`src/rtl/codecheck.sv`:
```
// Checker for a saturating incrementing code-word generator: counts samples and mismatches,
// captures the first mismatch, and flags a clean pass once the sequence saturates.
module codecheck #(
    parameter int unsigned W  = 16,
    parameter int unsigned CW = 16
) (
    input  logic          clk,
    input  logic          rst_h,
    input  logic          vld,
    input  logic [W-1:0]  data,
    input  logic          clr,
    output logic [1:0]    state,
    output logic          err,
    output logic          pass,
    output logic [CW-1:0] word_cnt,
    output logic [CW-1:0] err_cnt,
    output logic [W-1:0]  first_exp,
    output logic [W-1:0]  first_got
);

    typedef enum logic [1:0] {
        StIdle = 2'd0,
        StRun  = 2'd1,
        StSat  = 2'd2
    } st_e;

    localparam logic [W-1:0]  ExpMax = '1;
    localparam logic [CW-1:0] CntMax = '1;

    st_e           st_q, st_d;
    logic [W-1:0]  exp_q, exp_d;
    logic [CW-1:0] wc_q, wc_d;
    logic [CW-1:0] ec_q, ec_d;
    logic          err_q, err_d;
    logic [W-1:0]  fe_q, fe_d;
    logic [W-1:0]  fg_q, fg_d;
    logic          mismatch;

    assign mismatch = (data != exp_q);

    always_comb begin
        st_d  = st_q;
        exp_d = exp_q;
        wc_d  = wc_q;
        ec_d  = ec_q;
        err_d = err_q;
        fe_d  = fe_q;
        fg_d  = fg_q;
        if (clr) begin
            // Clear takes priority; any sample on the same edge is dropped.
            st_d  = StIdle;
            exp_d = '0;
            wc_d  = '0;
            ec_d  = '0;
            err_d = 1'b0;
            fe_d  = '0;
            fg_d  = '0;
        end else if (vld) begin
            exp_d = (exp_q == ExpMax) ? exp_q : exp_q + 1'b1;
            wc_d  = (wc_q == CntMax) ? wc_q : wc_q + 1'b1;
            if (mismatch) begin
                ec_d  = (ec_q == CntMax) ? ec_q : ec_q + 1'b1;
                err_d = 1'b1;
                if (!err_q) begin
                    fe_d = exp_q;
                    fg_d = data;
                end
            end
            unique case (st_q)
                StIdle:  st_d = (exp_q == ExpMax) ? StSat : StRun;
                StRun:   st_d = (exp_q == ExpMax) ? StSat : StRun;
                StSat:   st_d = StSat;
                default: st_d = StIdle;
            endcase
        end
    end

    always_ff @(posedge clk or posedge rst_h) begin
        if (rst_h) begin
            st_q  <= StIdle;
            exp_q <= '0;
            wc_q  <= '0;
            ec_q  <= '0;
            err_q <= 1'b0;
            fe_q  <= '0;
            fg_q  <= '0;
        end else begin
            st_q  <= st_d;
            exp_q <= exp_d;
            wc_q  <= wc_d;
            ec_q  <= ec_d;
            err_q <= err_d;
            fe_q  <= fe_d;
            fg_q  <= fg_d;
        end
    end

    assign state     = st_q;
    assign err       = err_q;
    assign pass      = (st_q == StSat) && (ec_q == '0);
    assign word_cnt  = wc_q;
    assign err_cnt   = ec_q;
    assign first_exp = fe_q;
    assign first_got = fg_q;

endmodule

```
`config.mk`:
```
export PLATFORM = ihp-sg13g2
export DESIGN_NAME = codecheck
export DESIGN_NICKNAME = d
export VERILOG_FILES = /design/src/rtl/codecheck.sv
export SDC_FILE = /design/constraint.sdc
export NUM_CORES = 1
export LEC_CHECK = 0
export BUFFER_PORTS_ARGS = -buffer_cell sg13g2_buf_2
export CORE_MARGIN = 20
export CORE_UTILIZATION = 58
export CTS_BUF_LIST = sg13g2_buf_4 sg13g2_buf_8
export CTS_CLUSTER_SIZE = 4
export DETAILED_ROUTE_END_ITERATION = 12
export PLACE_DENSITY = 0.94
export SLEW_MARGIN = 0
export SYNTH_ARGS = -nofsm -noshare
export SYNTH_HDL_FRONTEND = slang
export SYNTH_SLANG_ARGS = --single-unit
export TNS_END_PERCENT = 20
```
`constraint.sdc`:
```
create_clock -name clk -period 2.6 [get_ports clk]
set_input_delay 0.52 -clock clk [delete_from_list [all_inputs] [get_ports clk]]
set_output_delay 0.52 -clock clk [all_outputs]
set_load 0.02 [all_outputs]
```
* Yosys cells after proc, flatten, opt, wreduce, memory -nomap -nowiden *
Cells that the tools add are included.

storage, ports and cells
  bits in read-only memories = 0
  register bits = 83
  memories = 0
  logic and storage cells = 56
  bits in latches = 0
  bits of input ports = 20
  memory bits (writable) = 0
  output and inout port bits = 68

operators by class
  eq/ne operators = 10
  magnitude comparators = 0
  bitwise logic cells = 0
  add/sub/neg operators = 3
  mux-type cells = 25
  multipliers = 0
  shift-type cells = 0
  reduce and logical (&&, ||, !) cells = 11
  div/mod/pow operators = 0

operators by type and width
  operator                                                          number
  16-bit 2-to-1 mux                                                 18
  16-bit by 1-bit adder with 16-bit output (second input constant)  3
  16-bit == test (second input constant)                            3
  16-bit logical NOT                                                1
  16-bit inequality test                                            1
  2-bit inequality test (second input constant)                     4
  2-bit 2-to-1 mux                                                  3
  2-bit AND reduction                                               3
  3-bit AND reduction                                               2
  2-bit case mux with 2 select lines                                1
  2-bit nonzero test                                                2
  1-bit 2-to-1 mux                                                  3
  2-bit by 1-bit == test with 1-bit output (second input constant)  1
  2-bit == test (second input constant)                             1
  2-bit logical NOT                                                 1
  2-bit OR reduction                                                1
  1-bit logical AND                                                 1

* Depth between registers and ports, before layout *
Gate-level depths: netlist of run 1.

  depth after elaboration = 5
  gate-level depth with buffers = 9

* Worst setup path before layout of run 1 *
Ideal clock, no wire load.

  path kind = in2reg
  start = input data[13]
  end = register fg_q[5], in the netlist first_got[5]
  stages = 8
  buffers on the path = 2
  arrival = 1.416 ns
  setup slack = 1.056 ns
  data required time = 2.472 ns
  cell sequence = xnor2_1 -> nand4_1 -> nor4_2 -> a21oi_2 -> buf_8 -> buf_16 -> nand2b_1 -> a21oi_2

between the ends
  word-level cells in the longest chain between the ends = 3

RTL lines
  what                           RTL line  text
  start, declared                10        input logic [W-1:0] data,
  16-bit inequality test         39        assign mismatch = (data != exp_q);
  2-bit nonzero test (no line)   --
  3-bit AND reduction (no line)  --
  end signal, assigned           94        fg_q <= fg_d;
  end, declared                  36        logic [W-1:0] fg_q, fg_d;

No other way between the ends.
A chain may end at the register's enable or synchronous reset.

* Worst setup path after layout of run 1 *
  start = register exp_q[5]
  end = register fe_q[8], in the netlist first_exp[8]

between the ends
  word-level cells in the longest chain between the ends = 3

RTL lines
  what                           RTL line  text
  start, declared                31        logic [W-1:0] exp_q, exp_d;
  start signal, assigned         89        exp_q <= exp_d;
  16-bit inequality test         39
  2-bit nonzero test (no line)   --
  3-bit AND reduction (no line)  --
  end signal, assigned           85        fe_q <= '0;
  end signal, assigned           93        fe_q <= fe_d;
  end, declared                  35        logic [W-1:0] fe_q, fe_d;

No other way between the ends.

==> impl_metrics.tcl, run 1 <==
set metrics [dict create \
    core-area_sq_um 14000 \
    required_ns 2.81 \
    cts-hold-fix-buffers 0 \
    io_buffers 87 \
    hold_viol 0 \
    synth_top_flop_cell "dfrbpq_1" \
    worst_pin_slew_ns 0.292 \
    synth_comb_area_leader "simple AND/OR/NAND/NOR gates" \
    drtIter0Drc 314 \
    setup_violations 0 \
    dp_slack_ns 0.599 \
    p_int_w 0.00229 \
    worst_ep_arrival_time_ns 1.97 \
    row_count 31 \
    grt_overflow 0 \
    timing.final.ws_setup_ns 0.838 \
    wirelength_mm 16.1 \
    drive_gt1_share_pct 22.7 \
    root_buffer "buf_4" \
    drv_fanout 1 \
    wl_per_cell_microns 26.6 \
    gp_congestion 0.531 \
    clock_latency_ns 0.35 \
    grt_setup_unrepaired "no" \
    max_clock_freq_ghz 0.568 \
    cts_tree "done" \
    grt_max_degree 17 \
    worstSetupEndpoint "first_exp[8]" \
    antennaDiodeCount 0 \
    finalHoldWorstSlack_ns 0.309 \
    post_cts_resized 0 \
    antenna_found_initial 0 \
    dr_total_vias 3888 \
    muxShareOfSynthArea_pct 0.217 \
    drtAntennaViolNets 0 \
    p_comb_share_pct 5.6 \
    nWellTaps 0 \
    setup.worst_path.start_class "flop" \
    fin_tns_setup_ns 0 \
    syn_to_final_growth_pct 11.7 \
    drtPass1Iterations 4 \
    synth_commonest_cells "dfrbpq_1, nand2_1, nand2b_1, nor2_1, a21oi_2" \
    peakVddDrop_v 0.00602 \
    min_period_ns 1.76 \
    p_seq_share_pct 64.5 \
    syn_area_sq_um 8350 \
    routed_via_density 6.45 \
    clockBufferDepth 2 \
    die_w_microns 160 \
    power.density_nw_per_um2 294 \
    ys_seq_area_share_pct 48.7 \
    post_synth.cell_area_avg_sq_um 17.2 \
    netlist.area_leader.share_pct 48.7 \
    grt_usage_pct 8.44 \
    p_leak_nw 350 \
    grt_pass1_wl_mm 25.2 \
    critical_path_class "flop to flop" \
    h-tree-depth 4 \
    fin_util_pct 66.6 \
    io_pins 88 \
    reg2reg_slack_ns 0.84 \
    outcome "complete, but fails checks" \
    critPathLaunch "exp_q[5]" \
    synth_xor_area_share_pct 6.96 \
    synthSimpleGateAreaFrac_pct 26.7 \
    clk_pin_slew_ns 0.04 \
    synthCells 484 \
    synth_compound_area_share_pct 9.76 \
    period_share_pct 67.8 \
    chipHeight_microns 160 \
    yosys-top-cells-area "dfrbpq_1, a21oi_2, nand2b_1" \
    final.setup_skew_ns 0.0130 \
    violations "max-fanout violations" \
    ys_seq_elements 83 \
    yosysWarningCount 1 \
    fillers 665 \
    pwr-share-clk_pct 29.9 \
    r2r-end "first_exp[8]" \
    hold_path_class "flop to flop" \
    critPathCaptureType "flop" \
    cts_sinks 83 \
    yosys.area.top_type "dfrbpq_1" \
    route.detailed.drc 0 \
    net-switching-power_w 0.000453 \
    drv_slew 0 \
    dpl.hpwl_mm 12.4 \
    syn_nets 504 \
    nets 612 \
    critical_path_peak_fanout 8 \
    grt_pass1_vias 3867 \
    regToRegStartpoint "exp_q[5]" \
    ff2ff_path_depth 8 \
    yosysMostFrequentCell "dfrbpq_1" \
    cts_setup_buffers 0 \
    cap_viol_max_count 0 \
    die_area_sq_um 25600 \
    initial_core_util_pct 59.6 \
    synth_cell_type_count 33 \
    cts_buffers 17 \
    relSlewSlack_pct 88.3 \
    switching_share_pct 16.5 \
]
[metrics by stage]
stage | area [sq um] | total power [W] | instances
after global placement | 8860 | 0.00193 | 573
after detailed placement | 8860 | 0.00194 | 573
after CTS | 9320 | 0.00276 | 603
after global routing | 9320 | 0.00282 | 603
final | 9320 | 0.00275 | 603
after floorplan | 8350 | 0.00191 | 484
[flip-flops by register name, summed over array words and instances (netlist names)]
signal and cells:
first_got 16, first_exp 16, exp_q 16, word_cnt 16, state 2, err 1
err_cnt 16
[layer usage]
layer	routed length (microns)	global-route usage, %
Metal5	7	0
Metal4	679	0.282
Metal3	6770	12.7
Metal2	8590	21.9
[worst max-delay path: stages (launching register included)]
cell and delay (ns):
dfrbpq_1 0.30, xnor2_1 0.14, nand4_1 0.17, nor4_2 0.29, a21oi_2 0.21, buf_1 0.17
buf_1 0.16, nand2b_1 0.12, a21oi_2 0.08
[worst min path at each step]
stage,startpoint,endpoint,slack (ns),cells after the start
6_report,first_exp[15],first_exp[15],0.31,2
5_1_grt,first_exp[9],first_exp[9],0.33,2
3_3_place_gp,first_exp[14],first_exp[14],0.29,2
3_5_place_dp,first_exp[15],first_exp[15],0.30,2
4_1_cts,first_exp[15],first_exp[15],0.31,2
2_1_floorplan,exp_q[14],exp_q[14],0.31,2
[power groups by stage]
stage                     sequential [W]  clock (W)  combinational (W)
final                            0.00177   0.000822           0.000154
after detailed placement         0.00179          0           0.000154
after global routing             0.00177   0.000879           0.000168
after CTS                        0.00177   0.000834           0.000155
after floorplan                  0.00180          0           0.000107
after global placement           0.00179          0           0.000149
[cells by family (layout without fill, tap and decap cells)]
| logic type | after synthesis | after routing |
|---|---|---|
| flip-flops | 83 | 83 |
| AND/OR/NAND/NOR | 242 | 242 |
| AO/OA/AOI/OAI | 68 | 68 |
| buffers and inverters | 50 | 169 |
| multiplexers | 1 | 1 |
| XOR/XNOR | 40 | 40 |
[placed cells by master, fill, tap and decap left out, types with 2 or more instances in the layout]
| cell | count |
|---|---|
| buf_2 | 87 |
| dfrbpq_1 | 83 |
| nand2_1 | 51 |
| buf_1 | 43 |
| nand2b_1 | 42 |
| nor2_1 | 35 |
| a21oi_2 | 30 |
| nand3_1 | 24 |
| xnor2_1 | 23 |
| inv_1 | 22 |
| nand4_1 | 19 |
| xor2_1 | 17 |
| buf_8 | 16 |
| a21oi_1 | 14 |
| nor2b_1 | 14 |
| a22oi_1 | 14 |
| nor4_1 | 13 |
| and3_1 | 12 |
| and4_1 | 11 |
| and2_1 | 10 |
| o21ai_1 | 8 |
| nor3_1 | 4 |
| or2_1 | 2 |
[final cells by class]
type / count / area [sq um] / area share (%)
clock buffer: 17 / 392 / 4.20
multi-input combinational: 351 / 3650 / 39.1
sequential: 83 / 4070 / 43.6
clock inverter: 13 / 70.8 / 0.759
inverter: 9 / 49.0 / 0.525
timing repair buffer: 130 / 1100 / 11.8
(Power assumes the default switching activity.)
==> inputs of run 2 (changes only) <==
--- a/config.mk
+++ b/config.mk
@@ -5,13 +5,14 @@
 export SDC_FILE = /design/constraint.sdc
 export NUM_CORES = 1
 export LEC_CHECK = 0
+export ABC_AREA = 1
 export BUFFER_PORTS_ARGS = -buffer_cell sg13g2_buf_2
 export CORE_MARGIN = 20
-export CORE_UTILIZATION = 58
+export CORE_UTILIZATION = 52
 export CTS_BUF_LIST = sg13g2_buf_4 sg13g2_buf_8
 export CTS_CLUSTER_SIZE = 4
 export DETAILED_ROUTE_END_ITERATION = 12
-export PLACE_DENSITY = 0.94
+export PLACE_DENSITY = 0.9
 export SLEW_MARGIN = 0
 export SYNTH_ARGS = -nofsm -noshare
 export SYNTH_HDL_FRONTEND = slang
==> constraint.sdc (replaced) <==
create_clock -name clk -period 1.42 [get_ports clk]
set_input_delay 0.284 -clock clk [delete_from_list [all_inputs] [get_ports clk]]
set_output_delay 0.284 -clock clk [all_outputs]
set_load 0.02 [all_outputs]
==> run 2 against run 1 <==
The flow finishes with violations (max-fanout violations, negative setup slack); power is 94% higher; utilization is 6.1 points higher; largest power group unchanged; critical path type unchanged; global-route usage is 1.4 points higher; clock power is 86% higher; non-clock buffer count is 125 higher.
==> impl_metrics.tcl, run 2 <==
set metrics [dict create \
    outcome "complete, but fails checks" \
    violations "max-fanout violations, negative setup slack" \
    yosys.area.top_type "dfrbpq_1" \
    core-area_sq_um 14900 \
    yosys-top-cells-area "dfrbpq_1, nand2_1, nand3_1" \
    timing.final.ws_setup_ns -0.255 \
    syn_area_sq_um 7990 \
    synth_commonest_cells "nand2_1, dfrbpq_1, inv_1, nor2_1, nand3_1" \
    period_share_pct 118 \
    p_comb_share_pct 9.6 \
    drive_gt1_share_pct 30.4 \
    drtIter0Drc 372 \
    crit_cells 16 \
    chipHeight_microns 164 \
    synth_cell_type_count 24 \
    regToRegStartpoint "word_cnt[1]" \
    setup.worst_path.start_class "flop" \
    synthCells 550 \
    clock_latency_ns 0.34 \
    cp.buffers_inverters 2 \
    h-tree-depth 4 \
    io_pins 88 \
    drtAntennaViolNets 0 \
    dr_total_vias 4890 \
    drv_fanout 1 \
    yosysWarningCount 1 \
    place_area_sq_um 9710 \
    grt_pass1_wl_mm 30.5 \
    pwr-share-clk_pct 28.7 \
    critical_path_peak_fanout 6 \
    syn_nets 570 \
    hold_viol 0 \
    metal3WireLength_mm 7.97 \
    cp_slowest_cell "dfrbpq_2" \
    wl_metal4_mm 1.51 \
    routed_via_density 6.04 \
    p_int_w 0.00434 \
    yosysMostFrequentCell "nand2_1" \
    relSlewSlack_pct 89.4 \
    critPathCaptureType "flop" \
    die_area_sq_um 26900 \
    cap_viol_max_count 0 \
    reg2reg_slack_ns -0.25 \
    drt-metal2-wl_mm 11.3 \
    final_cells 809 \
    final_common_cell "buf_1" \
    design_area_sq_um 10800 \
    root_buffer "buf_4" \
    fillers 618 \
    net-switching-power_w 0.000986 \
    required_ns 1.63 \
    cts_sinks 83 \
    netlist.area_leader.share_pct 50.9 \
    drtPass1Iterations 5 \
    syn_to_final_growth_pct 35.9 \
    hold_path_class "input pin to flop" \
    drv_slew 0 \
    ys_seq_elements 83 \
    p_leak_nw 344 \
    nets 818 \
    post_synth.cell_area_avg_sq_um 14.5 \
    setup_violations 73 \
    grt_setup_unrepaired "yes" \
    min_to "first_got[4]" \
    route.detailed.drc 0 \
    power.density_nw_per_um2 491 \
    critical_path_class "flop to flop" \
    switching_share_pct 18.5 \
    min-delay-start "data[4]" \
    worst_ep_arrival_time_ns 1.89 \
    io_buffers 87 \
    critPathMaxStageDelay_ns 0.20 \
    finalHoldWorstSlack_ns 0.137 \
    dpl.hpwl_mm 14.2 \
    grt_usage_pct 9.86 \
    grt_max_degree 17 \
    grt_pass1_vias 4657 \
    cts-hold-fix-buffers 0 \
    clockBufferDepth 2 \
    peakVddDrop_v 0.00878 \
    worst_pin_slew_ns 0.265 \
    initial_core_util_pct 53.5 \
    antenna_found_initial 0 \
    critical_path.top_delay_family "simple AND/OR/NAND/NOR gates" \
    row_count 32 \
    p_seq_share_pct 61.6 \
    place_inst 745 \
    nWellTaps 0 \
    clk_pin_slew_ns 0.04 \
    hold_path_depth 3 \
    die_w_microns 164 \
    gp_congestion 0.500 \
    r2r-end "word_cnt[14]" \
    wirelength_mm 20.8 \
    antennaDiodeCount 0 \
    wl_per_cell_microns 25.7 \
    final.setup_skew_ns 0.00602 \
    ys_seq_area_share_pct 50.9 \
    cts_tree "done" \
    crit_path_cell_trace "nand2_2 > nor2b_2 > nand2_2 > nor2b_2 > nand2_2 > nor2b_2 > nand2_2 > nor3_2 > nand3_1 > nor3_2 > nand3b_1 > buf_4 > nand2_2 > buf_8 > nor2b_2 > nor2_1" \
    cts_buffers 17 \
    synth_top_flop_cell "dfrbpq_1" \
    cpMostUsedCell "nand2_2" \
    min_period_ns 1.67 \
    grt_overflow 0 \
    final_cell_mix "buf_1, buf_2, nand2_1" \
    ff2ff_path_depth 16 \
    max_clock_freq_ghz 0.597 \
]
[run 2: cell types whose count changed after synthesis, sizes merged, moves of 13 or more]
| cell | previous run | this run |
|---|---|---|
| o21ai | 8 | 42 |
| nand2 | 52 | 153 |
| xnor2 | 23 | 10 |
| nor3 | 5 | 35 |
| a22oi | 14 | 0 |
| inv | 9 | 61 |
| nand2b | 42 | 3 |
| buf | 41 | 26 |
| a21oi | 44 | 4 |
| nand3 | 24 | 43 |
[run 2: stage by stage]
stage | power [W] | utilization (%) | setup slack (ns) | TNS (ns)
after floorplan | 0.00352 | - | -0.389 | -16.28
after global placement | 0.00372 | 65.1 | -0.162 | -7.93
after detailed placement | 0.00374 | 65.1 | -0.308 | -12.42
after CTS | 0.00528 | 71.0 | -0.243 | -8.47
after global routing | 0.00546 | 72.7 | -0.349 | -18.91
final | 0.00533 | 72.7 | -0.255 | -9.78
[run 2: worst register-to-register path, stage by stage (launching register included)]
cell and delay (ns):
dfrbpq_2 0.20, nand2_2 0.07, nor2b_2 0.07, nand2_2 0.07, nor2b_2 0.07, nand2_2 0.07, nor2b_2 0.07, nand2_2 0.06
nor3_2 0.10, nand3_1 0.14, nor3_2 0.14, nand3b_1 0.12, buf_4 0.10, nand2_2 0.07, buf_8 0.11, nor2b_2 0.04
nor2_1 0.06
[run 2: worst max path at each step]
| stage | startpoint | to | slack [ns] |
|---|---|---|---|
| 4_1_cts | word_cnt[1] | word_cnt[5] | -0.24 |
| 3_5_place_dp | word_cnt[1] | word_cnt[5] | -0.31 |
| 3_3_place_gp | word_cnt[0] | word_cnt[4] | -0.16 |
| 6_report | word_cnt[1] | word_cnt[14] | -0.25 |
| 5_1_grt | err_cnt[2] | err_cnt[13] | -0.35 |
| 2_1_floorplan | word_cnt[0] | word_cnt[10] | -0.39 |
[run 2: power by group through the flow]
stage | combinational, W | sequential [W] | clock, W
6_report | 0.000513 | 0.00328 | 0.00153
5_1_grt | 0.000548 | 0.00329 | 0.00163
4_1_cts | 0.000462 | 0.00328 | 0.00153
3_5_place_dp | 0.000430 | 0.00331 | 0
3_3_place_gp | 0.000420 | 0.00330 | 0
2_1_floorplan | 0.000164 | 0.00336 | 0
[run 2: repair_timing]
item	in CTS	in global routing
endpoints found under the setup margin	80	83
setup buffers	36	7
gates resized for setup	44	52
pin swaps	15	22
[run 2: per-layer routing]
layer   vias up  part of all wire (%)  global-route usage (%)
Metal1     2357                     -                       -
Metal2     2291                    54                    27.2
Metal3      242                    38                    13.3
Metal4        0                   7.3                   0.703
Metal5        -                     0                       0
[run 2: kinds of logic (layout without fill, tap and decap cells)]
group | Yosys count | in the layout | synth area share [%]
AND/OR/NAND/NOR | 318 | 318 | 34.1
buffers and inverters | 87 | 346 | 6.84
flip-flops | 83 | 83 | 50.9
AO/OA/AOI/OAI | 47 | 47 | 5.41
XOR/XNOR | 15 | 15 | 2.73
[run 2: cell type report]
type | count | area, sq um | share of cell area [%]
inverter | 61 | 343 | 3.16
clock inverter | 13 | 70.8 | 0.652
timing repair buffer | 255 | 2350 | 21.6
multi-input combinational | 380 | 3620 | 33.4
sequential | 83 | 4080 | 37.6
clock buffer | 17 | 392 | 3.61
==> inputs of run 3 (changes only) <==
--- a/config.mk
+++ b/config.mk
@@ -13,8 +13,9 @@
 export CTS_CLUSTER_SIZE = 4
 export DETAILED_ROUTE_END_ITERATION = 12
 export PLACE_DENSITY = 0.9
-export SLEW_MARGIN = 0
+export SKIP_CTS_REPAIR_TIMING = 1
+export SLEW_MARGIN = 5
 export SYNTH_ARGS = -nofsm -noshare
 export SYNTH_HDL_FRONTEND = slang
 export SYNTH_SLANG_ARGS = --single-unit
-export TNS_END_PERCENT = 20
+export TNS_END_PERCENT = 50
==> run 3 against run 2 <==
The run still ends with max-fanout violations, negative setup slack unresolved; final area is 1.1% lower; hold slack better by 0.0055 ns; combinational power fell by 4.3%; critical endpoint unchanged.
==> impl_metrics.tcl, run 3 (synthesized netlist as in run 2, its figures left out) <==
set metrics [dict create \
    required_ns 1.63 \
    cp_slowest_cell "dfrbpq_2" \
    drtPass1Iterations 4 \
    setup_violations 80 \
    grt_pass1_wl_mm 28.4 \
    ff2ff_path_depth 15 \
    place_area_sq_um 9710 \
    min-delay-start "data[4]" \
    hold_path_class "input pin to flop" \
    worst_pin_slew_ns 0.254 \
    critPathMaxStageDelay_ns 0.19 \
    core-area_sq_um 14900 \
    route.detailed.drc 0 \
    h-tree-depth 4 \
    worst_ep_arrival_time_ns 1.89 \
    grt_setup_unrepaired "yes" \
    critical_path_class "flop to flop" \
    drv_slew 0 \
    cts_tree "done" \
    syn_to_final_growth_pct 34.3 \
    regArea_sq_um 4080 \
    fin_util_pct 71.9 \
    critPathCaptureType "flop" \
    period_share_pct 119 \
    final_common_cell "buf_1" \
    design_area_sq_um 10700 \
    finalHoldWorstSlack_ns 0.142 \
    final_cell_mix "buf_1, buf_2, nand2_1" \
    reg2reg_slack_ns -0.26 \
    root_buffer "buf_4" \
    nets 795 \
    grt_usage_pct 9.14 \
    cpMostUsedCell "nand2_2" \
    violations "max-fanout violations, negative setup slack" \
    io_buffers 87 \
    drtAntennaViolNets 0 \
    dr_total_vias 4706 \
    hold_viol 0 \
    min_to "first_got[4]" \
    clock_latency_ns 0.33 \
    gp_congestion 0.500 \
    dpl.hpwl_mm 14.2 \
    drive_gt1_share_pct 31.6 \
    grt_max_degree 17 \
    metal3WireLength_mm 7.83 \
    timing.final.ws_setup_ns -0.263 \
    die_w_microns 164 \
    drt-metal2-wl_mm 10.5 \
    wirelength_mm 19.6 \
    dp_slack_ns -0.308 \
    crit_path_cell_trace "nand2_2 > nor2b_2 > nand2_2 > nor2b_2 > nand2_2 > nor2b_2 > nand2_2 > nor3_2 > nand3_1 > nor3_2 > nand3b_1 > nand2_2 > buf_8 > nor2b_2 > nor2_1" \
    row_count 32 \
    relSlewSlack_pct 89.9 \
    multi_input_area_sq_um 3630 \
    grt_pass1_vias 4452 \
    power.density_nw_per_um2 493 \
    drv_fanout 1 \
    antennaDiodeCount 0 \
    wl_per_cell_microns 24.9 \
    clk_pin_slew_ns 0.03 \
    nWellTaps 0 \
    cts_buffers 17 \
    drtIter0Drc 352 \
    initial_core_util_pct 53.5 \
    wl_metal4_mm 1.25 \
    hold_path_depth 3 \
    p_total_w 0.00529 \
    p_leak_nw 350 \
    regToRegStartpoint "word_cnt[1]" \
    chipHeight_microns 164 \
    final.setup_skew_ns 0.00579 \
    die_area_sq_um 26900 \
    fillers 632 \
    outcome "complete, but fails checks" \
    antenna_found_initial 0 \
    cp.buffers_inverters 1 \
    routed_via_density 5.99 \
    io_pins 88 \
    min_period_ns 1.68 \
    critical_path_peak_fanout 6 \
    setup.worst_path.start_class "flop" \
    clockBufferDepth 2 \
    cap_viol_max_count 0 \
    peakVddDrop_v 0.0173 \
    r2r-end "word_cnt[14]" \
    cts_sinks 83 \
    critical_path.top_delay_family "simple AND/OR/NAND/NOR gates" \
    grt_overflow 0 \
    max_clock_freq_ghz 0.594 \
]
==> run 3: power breakdown <==
| part | total (W) | internal (W) | switching [W] |
|---|---|---|---|
| clock | 0.00151 | 0.000877 | 0.000636 |
| combinational | 0.000491 | 0.000205 | 0.000286 |
| sequential | 0.00329 | 0.00326 | 0.0000285 |
| total | 0.00529 | 0.00434 | 0.000951 |
==> run 3: metrics by stage <==
stage          setup TNS, ns  cells
6_report              -11.59    786
2_1_floorplan         -16.28    550
3_3_place_gp           -7.93    745
3_5_place_dp          -12.42    745
4_1_cts               -12.48    775
5_1_grt               -21.91    786
==> run 3: worst max path at each step <==
| stage | startpoint | slack (ns) | depth (start not counted) | endpoint |
|---|---|---|---|---|
| final | word_cnt[1] | -0.26 | 15 | word_cnt[14] |
| after global routing | word_cnt[1] | -0.39 | 15 | word_cnt[14] |
| after detailed placement | word_cnt[1] | -0.31 | 14 | word_cnt[5] |
| after CTS | word_cnt[0] | -0.33 | 14 | word_cnt[5] |
| after global placement | word_cnt[0] | -0.16 | 14 | word_cnt[4] |
| after floorplan | word_cnt[0] | -0.39 | 16 | word_cnt[10] |
==> run 3: cell type report <==
cell class / count / area share [%]
Sequential cell: 83 / 38.0
Multi-Input combinational cell: 380 / 33.9
Timing Repair Buffer: 232 / 20.6
Clock buffer: 17 / 3.65
Inverter: 61 / 3.20
Clock inverter: 13 / 0.660
==> run 3: routing by layer <==
| metal | track usage (%) | vias up | share of wire (%) |
|---|---|---|---|
| Metal1 | - | 2312 | - |
| Metal5 | 0 | - | 0.13 |
| Metal3 | 12.9 | 211 | 40 |
| Metal2 | 24.9 | 2180 | 54 |
| Metal4 | 0.171 | 3 | 6.4 |
==> run 3: worst reg2reg max path, stage delays in order (launching register included) <==
cell	delay [ns]
dfrbpq_2	0.19
nand2_2	0.06
nor2b_2	0.07
nand2_2	0.07
nor2b_2	0.08
nand2_2	0.07
nor2b_2	0.07
nand2_2	0.06
nor3_2	0.11
nand3_1	0.15
nor3_2	0.14
nand3b_1	0.18
nand2_2	0.10
buf_8	0.11
nor2b_2	0.04
nor2_1	0.06
